## src/rtl/alarm_delay_scheduler_pkg.sv

```systemverilog
// -----------------------------------------------------------------------------
// alarm_pkg
// Shared definitions for the alarm delay scheduler slice:
//   - scheduler state enum
//   - requester indices into the {siren, entry, exit} vectors
//   - default delay presets in 10 ms ticks
//   - preset range helper used by the elaboration-time check
// -----------------------------------------------------------------------------
package alarm_pkg;

   typedef enum logic [1:0] {
      ST_IDLE = 2'd0,
      ST_LOAD = 2'd1,
      ST_RUN  = 2'd2,
      ST_DONE = 2'd3
   } state_e;

   localparam int NUM_REQ   = 3;
   localparam int REQ_EXIT  = 0;
   localparam int REQ_ENTRY = 1;
   localparam int REQ_SIREN = 2;

   localparam int DEF_EXIT_TICKS  = 3000;   // 30 s
   localparam int DEF_ENTRY_TICKS = 1500;   // 15 s
   localparam int DEF_SIREN_TICKS = 18000;  // 3 min

   // A preset must be at least one tick and fit in the remaining counter.
   function automatic bit preset_ok(input int ticks, input int tickw);
      return (ticks >= 1) && (longint'(ticks) < (longint'(1) << tickw));
   endfunction

endpackage

```

## src/rtl/alarm_delay_scheduler_if.sv

```systemverilog
// -----------------------------------------------------------------------------
// alarm_delay_scheduler_if
// Bundles the requester-side and timer-side signals of the scheduler.
//   master : alarm FSM / timer environment (drives requests, cancel, tick)
//   slave  : the scheduler (drives timer controls, grant, busy, done, remaining)
// -----------------------------------------------------------------------------
interface alarm_delay_scheduler_if #(
   parameter int LOADW = 10,
   parameter int TICKW = 16
);
   logic             tick;
   logic             req_exit;
   logic             req_entry;
   logic             req_siren;
   logic             cancel;
   logic             timer_en;
   logic             timer_load_en;
   logic [LOADW-1:0] timer_load_value;
   logic             timer_clr;
   logic [2:0]       grant;
   logic             busy;
   logic [2:0]       done;
   logic [TICKW-1:0] remaining;

   modport master (
      output tick, req_exit, req_entry, req_siren, cancel,
      input  timer_en, timer_load_en, timer_load_value, timer_clr,
      input  grant, busy, done, remaining
   );

   modport slave (
      input  tick, req_exit, req_entry, req_siren, cancel,
      output timer_en, timer_load_en, timer_load_value, timer_clr,
      output grant, busy, done, remaining
   );

endinterface

```

## src/rtl/alarm_req_arbiter.sv

```systemverilog
// -----------------------------------------------------------------------------
// alarm_req_arbiter
// Combinational fixed-priority select, siren > entry > exit.
//   req_vec : arbiter input {siren, entry, exit} (pending | same-cycle request)
//   owner   : one-hot current grant (0 when nothing is granted)
//   win     : one-hot highest-priority requester in req_vec
//   preempt : some requester in req_vec outranks the current owner
// -----------------------------------------------------------------------------
module alarm_req_arbiter
   import alarm_pkg::*;
(
   input  logic [NUM_REQ-1:0] req_vec,
   input  logic [NUM_REQ-1:0] owner,
   output logic [NUM_REQ-1:0] win,
   output logic               preempt
);

   logic [NUM_REQ-1:0] above_mask;

   always_comb begin
      win = '0;
      if (req_vec[REQ_SIREN]) begin
         win[REQ_SIREN] = 1'b1;
      end else if (req_vec[REQ_ENTRY]) begin
         win[REQ_ENTRY] = 1'b1;
      end else if (req_vec[REQ_EXIT]) begin
         win[REQ_EXIT] = 1'b1;
      end
   end

   // Requesters strictly above the owner; a siren owner can never be displaced.
   always_comb begin
      above_mask = '0;
      if (owner[REQ_EXIT]) begin
         above_mask[REQ_ENTRY] = 1'b1;
         above_mask[REQ_SIREN] = 1'b1;
      end else if (owner[REQ_ENTRY]) begin
         above_mask[REQ_SIREN] = 1'b1;
      end
   end

   assign preempt = |(req_vec & above_mask);

endmodule

```

## src/rtl/alarm_delay_scheduler.sv

```systemverilog
// -----------------------------------------------------------------------------
// alarm_delay_scheduler
// Shares one 10 ms timer between exit delay, entry delay and siren duration.
// Arbitrates request pulses by fixed priority (siren > entry > exit), loads
// and clears the timer for the winner, counts tick edges against the winner's
// preset and pulses a per-function done on expiry.
//   clock50 : 50 MHz system clock
//   Mr      : asynchronous active-low master reset
//   bus     : slave side of alarm_delay_scheduler_if
//             in : tick, req_exit, req_entry, req_siren, cancel
//             out: timer_en, timer_load_en, timer_load_value, timer_clr,
//                  grant[2:0], busy, done[2:0], remaining[TICKW-1:0]
// -----------------------------------------------------------------------------
module alarm_delay_scheduler
   import alarm_pkg::*;
#(
   parameter int LOADW       = 10,
   parameter int TICKW       = 16,
   parameter int LOAD_VALUE  = 0,
   parameter int EXIT_TICKS  = DEF_EXIT_TICKS,
   parameter int ENTRY_TICKS = DEF_ENTRY_TICKS,
   parameter int SIREN_TICKS = DEF_SIREN_TICKS
) (
   input  logic                   clock50,
   input  logic                   Mr,
   alarm_delay_scheduler_if.slave bus
);

   if (!preset_ok(EXIT_TICKS, TICKW) || !preset_ok(ENTRY_TICKS, TICKW) ||
       !preset_ok(SIREN_TICKS, TICKW)) begin : g_bad_preset
      $error("alarm_delay_scheduler: presets must be >= 1 and < 2**TICKW");
   end

   state_e             state_q, state_d;
   logic [NUM_REQ-1:0] grant_q, grant_d;
   logic [NUM_REQ-1:0] done_q, done_d;
   logic [NUM_REQ-1:0] pending_q, pending_d;
   logic [TICKW-1:0]   remaining_q, remaining_d;
   logic               busy_q, busy_d;
   logic               timer_en_q, timer_en_d;
   logic               load_en_q, load_en_d;
   logic               clr_q, clr_d;
   logic               tick_q, tick_d;

   logic [NUM_REQ-1:0] req_vec;
   logic [NUM_REQ-1:0] arb_in;
   logic [NUM_REQ-1:0] win;
   logic [NUM_REQ-1:0] take;
   logic               preempt;
   logic               tick_edge;

   function automatic logic [TICKW-1:0] preset_of(input logic [NUM_REQ-1:0] sel);
      logic [TICKW-1:0] p;
      p = '0;
      if (sel[REQ_SIREN]) begin
         p = TICKW'(SIREN_TICKS);
      end else if (sel[REQ_ENTRY]) begin
         p = TICKW'(ENTRY_TICKS);
      end else if (sel[REQ_EXIT]) begin
         p = TICKW'(EXIT_TICKS);
      end
      return p;
   endfunction

   assign req_vec   = {bus.req_siren, bus.req_entry, bus.req_exit};
   assign arb_in    = pending_q | req_vec;
   assign tick_edge = bus.tick & ~tick_q;
   assign tick_d    = bus.tick;

   alarm_req_arbiter u_arb (
      .req_vec (arb_in),
      .owner   (grant_q),
      .win     (win),
      .preempt (preempt)
   );

   always_comb begin
      state_d     = state_q;
      grant_d     = grant_q;
      done_d      = '0;
      remaining_d = remaining_q;
      timer_en_d  = 1'b0;
      load_en_d   = 1'b0;
      clr_d       = 1'b0;
      take        = '0;

      case (state_q)
         ST_IDLE: begin
            if (|arb_in) begin
               grant_d     = win;
               take        = win;
               remaining_d = preset_of(win);
               load_en_d   = 1'b1;
               clr_d       = 1'b1;
               state_d     = ST_LOAD;
            end
         end
         ST_LOAD: begin
            timer_en_d = 1'b1;
            state_d    = ST_RUN;
         end
         ST_RUN: begin
            timer_en_d = 1'b1;
            if (preempt) begin
               // Displaced owner is simply dropped: no done, not re-queued.
               grant_d     = win;
               take        = win;
               remaining_d = preset_of(win);
               timer_en_d  = 1'b0;
               load_en_d   = 1'b1;
               clr_d       = 1'b1;
               state_d     = ST_LOAD;
            end else if (tick_edge) begin
               remaining_d = remaining_q - TICKW'(1);
               if (remaining_q == TICKW'(1)) begin
                  done_d     = grant_q;
                  timer_en_d = 1'b0;
                  state_d    = ST_DONE;
               end
            end
         end
         ST_DONE: begin
            grant_d = '0;
            state_d = ST_IDLE;
         end
         default: begin
            state_d = ST_IDLE;
            grant_d = '0;
         end
      endcase

      // The request that wins a grant is consumed by it, whether it came from
      // the pending register or arrived in this very cycle.
      pending_d = arb_in & ~take;

      // cancel overrides everything, including a final tick in the same cycle.
      if (bus.cancel) begin
         state_d     = ST_IDLE;
         grant_d     = '0;
         done_d      = '0;
         remaining_d = '0;
         timer_en_d  = 1'b0;
         load_en_d   = 1'b0;
         clr_d       = 1'b0;
         pending_d   = '0;
      end

      busy_d = |grant_d;
   end

   always_ff @(posedge clock50 or negedge Mr) begin
      if (!Mr) begin
         state_q     <= ST_IDLE;
         grant_q     <= '0;
         done_q      <= '0;
         pending_q   <= '0;
         remaining_q <= '0;
         busy_q      <= 1'b0;
         timer_en_q  <= 1'b0;
         load_en_q   <= 1'b0;
         clr_q       <= 1'b0;
         tick_q      <= 1'b0;
      end else begin
         state_q     <= state_d;
         grant_q     <= grant_d;
         done_q      <= done_d;
         pending_q   <= pending_d;
         remaining_q <= remaining_d;
         busy_q      <= busy_d;
         timer_en_q  <= timer_en_d;
         load_en_q   <= load_en_d;
         clr_q       <= clr_d;
         tick_q      <= tick_d;
      end
   end

   assign bus.timer_en         = timer_en_q;
   assign bus.timer_load_en    = load_en_q;
   assign bus.timer_load_value = LOADW'(LOAD_VALUE);
   assign bus.timer_clr        = clr_q;
   assign bus.grant            = grant_q;
   assign bus.busy             = busy_q;
   assign bus.done             = done_q;
   assign bus.remaining        = remaining_q;

endmodule

```

## src/flat_wrapper.sv

```systemverilog
// flat-port wrapper written by rule: the top's interface ports become plain ports
module alarm_delay_scheduler_flat import alarm_pkg::*;
#(
   parameter int LOADW       = 10,
   parameter int TICKW       = 16,
   parameter int LOAD_VALUE  = 0,
   parameter int EXIT_TICKS  = DEF_EXIT_TICKS,
   parameter int ENTRY_TICKS = DEF_ENTRY_TICKS,
   parameter int SIREN_TICKS = DEF_SIREN_TICKS
)
  (clock50, Mr, bus_tick, bus_req_exit, bus_req_entry, bus_req_siren, bus_cancel, bus_timer_en, bus_timer_load_en, bus_timer_load_value, bus_timer_clr, bus_grant, bus_busy, bus_done, bus_remaining);
  alarm_delay_scheduler_if #(.LOADW(LOADW), .TICKW(TICKW)) bus_i ();
  input  logic clock50;
  input  logic Mr;
  input wire logic [$bits(bus_i.tick)-1:0] bus_tick;
  input wire logic [$bits(bus_i.req_exit)-1:0] bus_req_exit;
  input wire logic [$bits(bus_i.req_entry)-1:0] bus_req_entry;
  input wire logic [$bits(bus_i.req_siren)-1:0] bus_req_siren;
  input wire logic [$bits(bus_i.cancel)-1:0] bus_cancel;
  output wire logic [$bits(bus_i.timer_en)-1:0] bus_timer_en;
  output wire logic [$bits(bus_i.timer_load_en)-1:0] bus_timer_load_en;
  output wire logic [$bits(bus_i.timer_load_value)-1:0] bus_timer_load_value;
  output wire logic [$bits(bus_i.timer_clr)-1:0] bus_timer_clr;
  output wire logic [$bits(bus_i.grant)-1:0] bus_grant;
  output wire logic [$bits(bus_i.busy)-1:0] bus_busy;
  output wire logic [$bits(bus_i.done)-1:0] bus_done;
  output wire logic [$bits(bus_i.remaining)-1:0] bus_remaining;
  assign bus_i.tick = bus_tick;
  assign bus_i.req_exit = bus_req_exit;
  assign bus_i.req_entry = bus_req_entry;
  assign bus_i.req_siren = bus_req_siren;
  assign bus_i.cancel = bus_cancel;
  assign bus_timer_en = bus_i.timer_en;
  assign bus_timer_load_en = bus_i.timer_load_en;
  assign bus_timer_load_value = bus_i.timer_load_value;
  assign bus_timer_clr = bus_i.timer_clr;
  assign bus_grant = bus_i.grant;
  assign bus_busy = bus_i.busy;
  assign bus_done = bus_i.done;
  assign bus_remaining = bus_i.remaining;
  alarm_delay_scheduler #(.LOADW(LOADW), .TICKW(TICKW), .LOAD_VALUE(LOAD_VALUE), .EXIT_TICKS(EXIT_TICKS), .ENTRY_TICKS(ENTRY_TICKS), .SIREN_TICKS(SIREN_TICKS)) u_core (.clock50(clock50), .Mr(Mr), .bus(bus_i));
endmodule
```

## config.mk

```make
export PLATFORM = asap7
export DESIGN_NAME = alarm_delay_scheduler_flat
export DESIGN_NICKNAME = d
export VERILOG_FILES = /design/src/rtl/alarm_delay_scheduler_pkg.sv /design/src/rtl/alarm_delay_scheduler_if.sv /design/src/rtl/alarm_req_arbiter.sv /design/src/rtl/alarm_delay_scheduler.sv /design/src/flat_wrapper.sv
export SDC_FILE = /design/constraint.sdc
export NUM_CORES = 1
export LEC_CHECK = 0
export ABC_AREA = 1
export BUFFER_PORTS_ARGS = -buffer_cell BUFx4_ASAP7_75t_R
export CAP_MARGIN = 20
export CORE_UTILIZATION = 45
export CORNER = BC
export CTS_CLUSTER_DIAMETER = 30
export DETAILED_ROUTE_END_ITERATION = 10
export HOLD_SLACK_MARGIN = 3.0
export PLACE_DENSITY = 0.76
export SLEW_MARGIN = 15
export SYNTH_ARGS = -nofsm -noshare
export SYNTH_HDL_FRONTEND = slang
export SYNTH_SLANG_ARGS = --single-unit
```

## constraint.sdc

```tcl
# times in ps, capacitances in fF
create_clock -name clock50 -period 370 [get_ports clock50]
set_clock_uncertainty 10 [all_clocks]
set_input_delay 74 -clock clock50 [delete_from_list [all_inputs] [get_ports clock50]]
set_output_delay 74 -clock clock50 [all_outputs]
set_load 1 [all_outputs]
```

Yosys cells after proc, flatten, opt, wreduce, memory -nomap -nowiden --
Cells that the tools add are included.
Storage, ports and cells: register bits 31, bits of input ports 7, output and inout bits 36, logic and storage cells 74
Cells by class: add/subtract/negate cells 1, equality and inequality tests 7, muxes and demuxes 44, bitwise gates (word level) 6, reductions and logical operators 7
Operators with widths (count):
- 16-bit 2-to-1 mux | 6
- 3-bit 2-to-1 mux | 11
- 16-bit one-hot mux with 2 select lines | 1
- 16-bit by 1-bit equality test with 1-bit output (second input constant) | 1
- 16-bit by 1-bit subtractor with 16-bit output (second input constant) | 1
- 1-bit 2-to-1 mux | 14
- 12-bit 2-to-1 mux | 1
- 2-bit 2-to-1 mux | 6
- 3-bit one-hot mux with 3 select lines | 1
- 3-bit OR reduction | 3
- 4-bit by 2-bit inequality test with 1-bit output (second input constant) | 2
- 2-bit one-hot mux with 4 select lines | 1
- 3-bit AND | 2
- 3-bit one-hot mux with 2 select lines | 1
- 3-bit AND reduction | 2
- 2-bit equality test (second input constant) | 2
- 1-bit one-hot mux with 2 select lines | 2
- 3-bit by 2-bit inequality test with 1-bit output (second input constant) | 1
- 3-bit inverter | 1
- 3-bit bitwise OR | 1
- 3-bit nonzero test | 1
- 2-bit by 1-bit equality test with 1-bit output (second input constant) | 1
- 2-bit logical NOT | 1
- 1-bit AND | 1
- 1-bit inverter | 1

Longest topological paths before layout --
Gate-level depths: netlist of run 1.
word-level depth 10, gate-level depth with buffers 11, depth with buffers taken out 10

Modules after synthesis --
From an unflattened synthesis of run 1, not the netlist that was laid out.
Second synthesis, totals: cell total of the unflattened synthesis 250, area total of the unflattened synthesis 31.639 sq um
Modules (own cells, without submodules):
- alarm_delay_scheduler | times used 1, cells each 242, area an instance 30.851 sq um, seq. area each 11.751 sq um
- alarm_req_arbiter | times used 1, cells each 8, area an instance 0.787 sq um, seq. area each 0.000 sq um

Worst setup path after synthesis of run 1 --
No wires, ideal clock.
path kind in2reg, from input bus_req_entry, to register u_core.remaining_q[10], in the netlist u_core.bus.remaining[10], arrival 200.7 ps, path slack 144.2 ps, stages on the path 9, buffers on the path 1, cells stage by stage INVx2 -> NAND2x2 -> NOR2x2 -> NAND3x1 -> AOI21x1 -> NOR2x2 -> BUFx6f -> NAND2x1 -> OAI21x1
Between the ends: word-level cells in the longest chain between the ends 8, elaborated cells on any way between the ends 15
Ends and longest elaborated chain:
- start: declaration | line flat_wrapper.sv:17 | input wire logic [$bits(bus_i.req_entry)-1:0] bus_req_entry;
- 3-bit bitwise OR * | line alarm_delay_scheduler.sv:66 | assign arb_in = pending_q | req_vec;
- 1-bit 2-to-1 mux | line alarm_req_arbiter.sv:24 | end else if (req_vec[REQ_ENTRY]) begin
- 2-bit 2-to-1 mux | line alarm_req_arbiter.sv:22 | if (req_vec[REQ_SIREN]) begin
- 16-bit 2-to-1 mux | line alarm_delay_scheduler.sv:57 | end else if (sel[REQ_ENTRY]) begin
- 16-bit 2-to-1 mux | line alarm_delay_scheduler.sv:55 | if (sel[REQ_SIREN]) begin
- 16-bit 2-to-1 mux, on equally long branches | line alarm_delay_scheduler.sv:104, alarm_delay_scheduler.sv:89
- 16-bit one-hot mux with 2 select lines | line alarm_delay_scheduler.sv:87 | case (state_q)
- 16-bit 2-to-1 mux | line alarm_delay_scheduler.sv:137 | if (bus.cancel) begin
- end signal: assignment | line alarm_delay_scheduler.sv:168 | remaining_q <= remaining_d;
- end: declaration | line alarm_delay_scheduler.sv:38 | logic [TICKW-1:0] remaining_q, remaining_d;
Mark *: on every way between the ends. The rest lies on a longest branch, timed or not. The select of a mux whose other input is x is not followed. A chain may end at the register's enable or synchronous reset.

Worst setup path in the final report of run 1 --
from register u_core.state_q[0], to register u_core.remaining_q[11], in the netlist u_core.bus.remaining[11]
Between the ends: word-level cells in the longest chain between the ends 3, elaborated cells on any way between the ends 8
Ends and longest elaborated chain:
- start: declaration | line alarm_delay_scheduler.sv:34 | state_e state_q, state_d;
- start signal: assignment | line alarm_delay_scheduler.sv:164 | state_q <= state_d;
- 2-bit equality test / 2-bit logical NOT (equally long branches) | line alarm_delay_scheduler.sv:87
- 4-bit by 2-bit inequality test with 1-bit output (no source line), or another cell as far along
- 3-bit AND reduction (no source line) / 16-bit 2-to-1 mux (equally long branches)
Several ways; a longest one is shown, not always the timed one.

==> out/metrics.yaml, run 1 <==
power:
  peakVddDrop_mv: 2.07
  internal_power_mw: 0.211
  power_mw: 0.368
  p_leak_nw: 19.8
  switching_power_mw: 0.157
  power_density_nw_per_um2: 9280
  switching_share_pct: 42.7
  combPwrFrac_pct: 43.9
  p_seq_share_pct: 31.1
  p_clk_share_pct: 24.9
floorplan:
  die_height_um: 10.6
  rows: 31
  start_util_pct: 46.5
  dieArea_um2: 113
  die_x_um: 10.6
  io_pins: 43
  core_um2: 71.9
setup_path:
  cp-start-kind: "flop"
  cp.arrival_ps: 269
  reg2reg_depth: 8
  crit_type: "reg -> reg"
  critical_path.top_delay_family: "simple AND/OR/NAND/NOR gates"
  r2r_slack_ps: 126
  reg2reg_from: "u_core.state_q[0]"
  crit_buf_inv: 2
  path_depth: 8
  cp_max_fo: 17
  cpMostUsedCell: "NAND2x1"
  r2r-end: "u_core.bus.remaining[11]"
  critPathMaxStageDelay_ps: 59
  crit_start: "u_core.state_q[0]"
  cp-end-kind: "flop"
  path_cells: "INVx2, NOR2x1, NAND2x1, NOR3x2, NOR2x2, INVx6, NAND2x1, OAI21x1"
  required_ps: 395
  worst_path_max_delay_cell: "DFFASRHQNx1"
  cp-endpoint: "u_core.bus.remaining[11]"
final_layout:
  syn_to_final_growth_pct: 18.6
  multi_input_area_um2: 17.7
  final_cell_mix: "INVx1 (42), NAND2x1 (33), BUFx4 (32)"
  layout_commonest_cell: "INVx1"
  seq_area_um2: 11.8
  drive_gt1_share_pct: 25.1
  nNetsFinal: 333
  n_antenna_cell: 0
  num-fill-cells: 431
  design_area_um2: 39.6
detailed_routing:
  ant_nets: 0
  initialDrtViolationCount: 105
  drt-total-wl_um: 641
  viasPerCell: 5.99
  drt-wirelength-per-cell_um: 1.65
  dr_total_vias: 2331
  route.detailed.drc: 0
  firstDrtPassIters: 2
timing:
  rsz0062_at_grt: "no"
  slew_viol_final: 0
  tns_ps: 0
  whs_ps: 26.8
  slew_headroom_pct: 77.4
  min_period_ps: 244
  fmax_mhz: 4090
  worstMarginPinSlew_ps: 72.4
  setup_violations: 0
  timing.final.crit_share_pct: 66.0
  finalHoldViolCount: 0
clock_network:
  cts-buffers-inserted: 5
  clkSlewWorstSetupHoldPaths_ps: 24
  clock_tree.buffer_depth: 2
  htreeDepth: 2
  postCtsSetupBuffers: 0
  clkSinkCount: 31
  hold_buffers: 0
  clock_latency_ps: 39
  cts_tree: "done"
  cts_resized: 0
  root_buffer: "BUFx2"
synthesis:
  synth.distinct_cells: 33
  netlist_area_um2: 33.4
  netlist_instances: 262
  ys_seq_area_share_pct: 35.2
  ys.flop_type: "DFFASRHQNx1"
  ys_warn_count: 1
  ys_async_sr_fraction_pct: 100
  ys_seq_elements: 31
  syn_avg_cell_area_um2: 0.127
global_route:
  grt_max_degree: 32
  gr-total-overflow: 0
  grt_pass1_vias: 2145
  grt_pass1_wl_um: 1040
  grt_usage_pct: 7.30
hold_path:
  hold_class: "in -> reg"
place:
  port_buffers: 32
  hpwl_um: 509
  placed_area_um2: 38.8
  gp_congestion: 0.574
run:
  cap_violations: 0
status:
  outcome: "complete, no violations"
## layer usage
layer / GRT usage (%) / vias up / part of all wire [%] / wire (µm)
M3: 14.1 / 173 / 48 / 309
M4: 2.29 / 26 / 13 / 83
M7: 0 / - / 0 / 0
M5: 2.19 / 0 / 3.0 / 19
M6: 0 / 0 / 0 / 0
M1: - / 894 / - / -
M2: 17.1 / 1238 / 36 / 229
## synthesized netlist by cell type, types with 7 or more instances
master,n,area [µm²]
AND2x2,10,0.875
AO21x1,14,1.22
AOI21x1,11,1.28
BUFx2,11,0.802
DFFASRHQNx1,31,11.8
INVx1,42,1.84
INVx2,7,0.408
NAND2x1,33,2.89
NAND2x2,9,1.31
NAND3x1,7,1.12
NOR2x1,28,2.45
OAI21x1,17,1.98
## power by group through the flow
stage / sequential (mW) / combinational, mW / clock (mW)
final: 0.114 / 0.162 / 0.0916
after global routing: 0.115 / 0.169 / 0.0968
after CTS: 0.115 / 0.162 / 0.0916
after detailed placement: 0.117 / 0.161 / 0
after global placement: 0.117 / 0.160 / 0
after floorplan: 0.116 / 0.132 / 0
## layout make-up
| class | instances | share of cell area, % |
|---|---|---|
| Sequential cell | 31 | 29.7 |
| Tie cell | 41 | 4.53 |
| Inverter | 52 | 6.37 |
| Clock buffer | 7 | 1.80 |
| Tap cell | 62 | 4.56 |
| Timing Repair Buffer | 32 | 8.24 |
| Multi-Input combinational cell | 163 | 44.6 |
| Clock inverter | 1 | 0.221 |
## how the worst min path moves through the flow
| stage | from | end | slack [ps] | depth (start not counted) |
|---|---|---|---|---|
| floorplan | u_core.bus.remaining[2] | u_core.bus.remaining[2] | 32 | 1 |
| global placement | u_core.bus.remaining[2] | u_core.bus.remaining[2] | 35 | 1 |
| finish | bus_tick | u_core.tick_q | 27 | 1 |
| global route | bus_tick | u_core.tick_q | 23 | 1 |
| detailed placement | u_core.bus.remaining[2] | u_core.bus.remaining[2] | 35 | 1 |
| CTS | bus_tick | u_core.tick_q | 27 | 1 |
## stage by stage
stage                     util [%]  setup WS, ps  instances
after floorplan                  -           144        301
after global placement        54.0           103        381
after detailed placement      54.0           100        381
after CTS                     55.1           133        389
after global routing          55.1           118        389
final                         55.1           126        389
## sequential cells by signal, indices dropped and copies added (netlist names)
| register | count |
|---|---|
| u_core.bus.busy | 1 |
| u_core.bus.done | 3 |
| u_core.bus.grant | 3 |
| u_core.bus.remaining | 16 |
| u_core.bus.timer_en | 1 |
| u_core.bus.timer_load_en | 1 |
| u_core.pending_q | 3 |
| u_core.state_q | 2 |
| u_core.tick_q | 1 |
## cells by family after synthesis
family / after synthesis / share of synthesized area (%)
and+or+nand+nor: 107 / 33.2
AOI/OAI and AO/OA: 51 / 17.3
other: 2 / 0.262
DFF: 31 / 35.2
buffers and inverters: 66 / 11.6
xor gates and xnor gates: 5 / 2.40
Note: power is estimated with default switching activity, not from simulation.
==> inputs of run 2 (changes only) <==
--- a/config.mk
+++ b/config.mk
@@ -5,7 +5,7 @@
 export SDC_FILE = /design/constraint.sdc
 export NUM_CORES = 1
 export LEC_CHECK = 0
-export ABC_AREA = 1
+export ABC_AREA = 0
 export BUFFER_PORTS_ARGS = -buffer_cell BUFx4_ASAP7_75t_R
 export CAP_MARGIN = 20
 export CORE_UTILIZATION = 45
@@ -13,7 +13,7 @@
 export CTS_CLUSTER_DIAMETER = 30
 export DETAILED_ROUTE_END_ITERATION = 10
 export HOLD_SLACK_MARGIN = 3.0
-export PLACE_DENSITY = 0.76
+export PLACE_DENSITY = 0.8
 export SLEW_MARGIN = 15
 export SYNTH_ARGS = -nofsm -noshare
 export SYNTH_HDL_FRONTEND = slang
==> constraint.sdc (replaced) <==
# times in ps, capacitances in fF
create_clock -name clock50 -period 210 [get_ports clock50]
set_clock_uncertainty 10 [all_clocks]
set_input_delay 42 -clock clock50 [delete_from_list [all_inputs] [get_ports clock50]]
set_output_delay 42 -clock clock50 [all_outputs]
set_load 1 [all_outputs]
==> run 2 against run 1 <==
  * The run now ends with negative setup slack unresolved
  * First-iteration DRC count shrank 20%
  * Combinational power rose by 98%
  * Largest power group unchanged
  * Global-route usage increased by 1.1 points
==> out/metrics.yaml, run 2 <==
global_route:
  grt_usage_pct: 8.40
  grt_max_degree: 32
  grt_pass1_wl_um: 1080
  gr-total-overflow: 0
  grt_pass1_vias: 2370
status:
  outcome: "complete, but fails checks"
  violations: "negative setup slack"
final_layout:
  drive_gt1_share_pct: 42.2
  layout_commonest_cell: "BUFx3"
  design_area_um2: 39.7
  multi_input_area_um2: 14.7
  final_cell_mix: "BUFx3 (37), INVx1 (34), BUFx4 (32)"
  num-fill-cells: 339
  n_antenna_cell: 0
  seq_area_um2: 11.8
  nNetsFinal: 341
  syn_to_final_growth_pct: 35.2
  largest_reg_flops: 16
setup_path:
  r2r_slack_ps: -1
  cp.arrival_ps: 227
  required_ps: 225
  crit_type: "reg -> reg"
  cp-end-kind: "flop"
  cp_max_fo: 6
  cp-start-kind: "flop"
detailed_routing:
  drt-wirelength-per-cell_um: 1.75
  ant_nets: 0
  viasPerCell: 6.50
  initialDrtViolationCount: 84
  route.detailed.drc: 0
  dr_total_vias: 2549
  drt-total-wl_um: 685
  firstDrtPassIters: 3
synthesis:
  synth_most_common_cell: "INVx1"
  yosys.area.top_type: "DFFASRHQNx1"
  ys.flop_type: "DFFASRHQNx1"
  ys_seq_elements: 31
  syn_avg_cell_area_um2: 0.128
  ys_warn_count: 1
  netlist_area_um2: 29.4
  synth.area.top_cells: "DFFASRHQNx1 (40%), OA21x2 (7.3%), AND3x1 (5.4%)"
  netlist_instances: 229
  synth_top_area_share_pct: 40.0
  ys_seq_area_share_pct: 40.0
  synthTopCellsByCount: "INVx1 (34), DFFASRHQNx1 (31), OA21x2 (21), AND3x1 (18), AO21x1 (14)"
  synth.distinct_cells: 35
  ys_async_sr_fraction_pct: 100
clock_network:
  htreeDepth: 2
  clock_latency_ps: 38
  root_buffer: "BUFx2"
  clkSinkCount: 31
  cts_tree: "done"
  cts-buffers-inserted: 5
  clkSlewWorstSetupHoldPaths_ps: 22
  clock_tree.buffer_depth: 2
timing:
  tns_ps: -5.24
  finalHoldViolCount: 0
  fmax_mhz: 4730
  rsz0062_at_grt: "yes"
  slew_headroom_pct: 81.1
  min_period_ps: 211
  timing.final.crit_share_pct: 101
  worstMarginPinSlew_ps: 60.3
  slew_viol_final: 0
  setup_violations: 5
  worst_slack_ps: -1.46
floorplan:
  die_x_um: 10.1
  die_height_um: 10.1
  dieArea_um2: 102
  start_util_pct: 46.6
  io_pins: 43
  core_um2: 63.0
  rows: 29
power:
  p_leak_nw: 22.7
  power_density_nw_per_um2: 17300
  power_mw: 0.688
  peakVddDrop_mv: 5.11
place:
  port_buffers: 32
  gp_congestion: 0.541
  placed_area_um2: 38.2
  hpwl_um: 533
hold_path:
  hold_class: "in -> reg"
run:
  cap_violations: 0
==> run 2: cell types whose count changed after synthesis, sizes merged, moves of 6 or more <==
cell / before / now
OA21: 2 / 21
NOR2: 32 / 4
INV: 52 / 37
AND3: 5 / 18
NAND2: 42 / 13
OAI21: 17 / 5
OR3: 0 / 6
NAND3: 7 / 0
AND4: 4 / 12
==> run 2: worst paths after layout <==
check / startpoint / endpoint / cells past startpoint
max in group asynchronous: Mr / u_core.bus.remaining[15] / 2
max reg2reg: u_core.bus.grant[0] / u_core.bus.remaining[2] / 7
min in group asynchronous: Mr / u_core.bus.grant[1] / 2
min: bus_tick / u_core.tick_q / 2
max: u_core.bus.grant[0] / u_core.bus.remaining[2] / 7
min reg2reg: u_core.bus.remaining[10] / u_core.bus.remaining[10] / 2
==> run 2: power breakdown <==
group          switching [mW]  total, mW  internal (mW)  leakage, nW
clock                  0.0781      0.164         0.0854        0.598
sequential             0.0193      0.204          0.185         3.34
combinational           0.148      0.320          0.173         18.7
total                   0.245      0.688          0.443         22.7
==> run 2: critical path, stage by stage, from the launching register on <==
cell and delay [ps]:
DFFASRHQNx1 57, AND2x4 21, AOI21x1 8, OR4x2 34
OA21x2 25, BUFx6f 18, NAND2x1 10, OA21x2 16
==> run 2: layout make-up <==
type	count	share of cell area [%]
multi-input combinational	142	37.0
sequential	31	29.6
timing repair buffer	76	18.4
tie	41	4.52
tap	58	4.26
inverter	37	4.22
clock buffer	7	1.95
==> run 2: cell families (layout without fill, tap and decap cells) <==
family | Yosys count | count (layout) | share of synthesized area (%)
and+or+nand+nor | 75 | 75 | 23.8
AOI/OAI and AO/OA | 64 | 64 | 23.8
buffers and inverters | 54 | 120 | 10.4
DFF | 31 | 31 | 40.0
xor gates and xnor gates | 3 | 3 | 1.64
other | 2 | 41 | 0.298
==> run 2: what timing repair did <==
action | in CTS | in global routing
endpoints found under the setup margin | 4 | 13
setup buffers | 2 | 3
hold buffers | 2 | 0
hold endpoints to repair | 3 | 0
gates cloned | 1 | 0
pin swaps | 5 | 3
gates resized for setup | 0 | 2
==> run 2: layer usage <==
metal	part of all wire [%]	routed length [µm]	up-vias	global-route usage (%)
M1	-	-	948	-
M2	34	236	1373	18.3
M3	50	343	200	17.5
M4	12	80	28	2.68
M5	3.5	24	0	2.32
M6	0	0	0	0
M7	0	0	-	0
==> run 2: through the flow <==
step / hold slack [ps] / setup WS (ps) / instances / utilization, %
6_report: 8.28 / -1.46 / 392 / 63.0
5_1_grt: 6.86 / -4.01 / 392 / 63.0
4_1_cts: 8.07 / 0.0454 / 391 / 62.6
3_5_place_dp: 39.0 / -0.512 / 379 / 60.6
3_3_place_gp: 38.8 / 2.76 / 379 / 60.6
2_1_floorplan: 15.1 / -10.7 / 268 / -
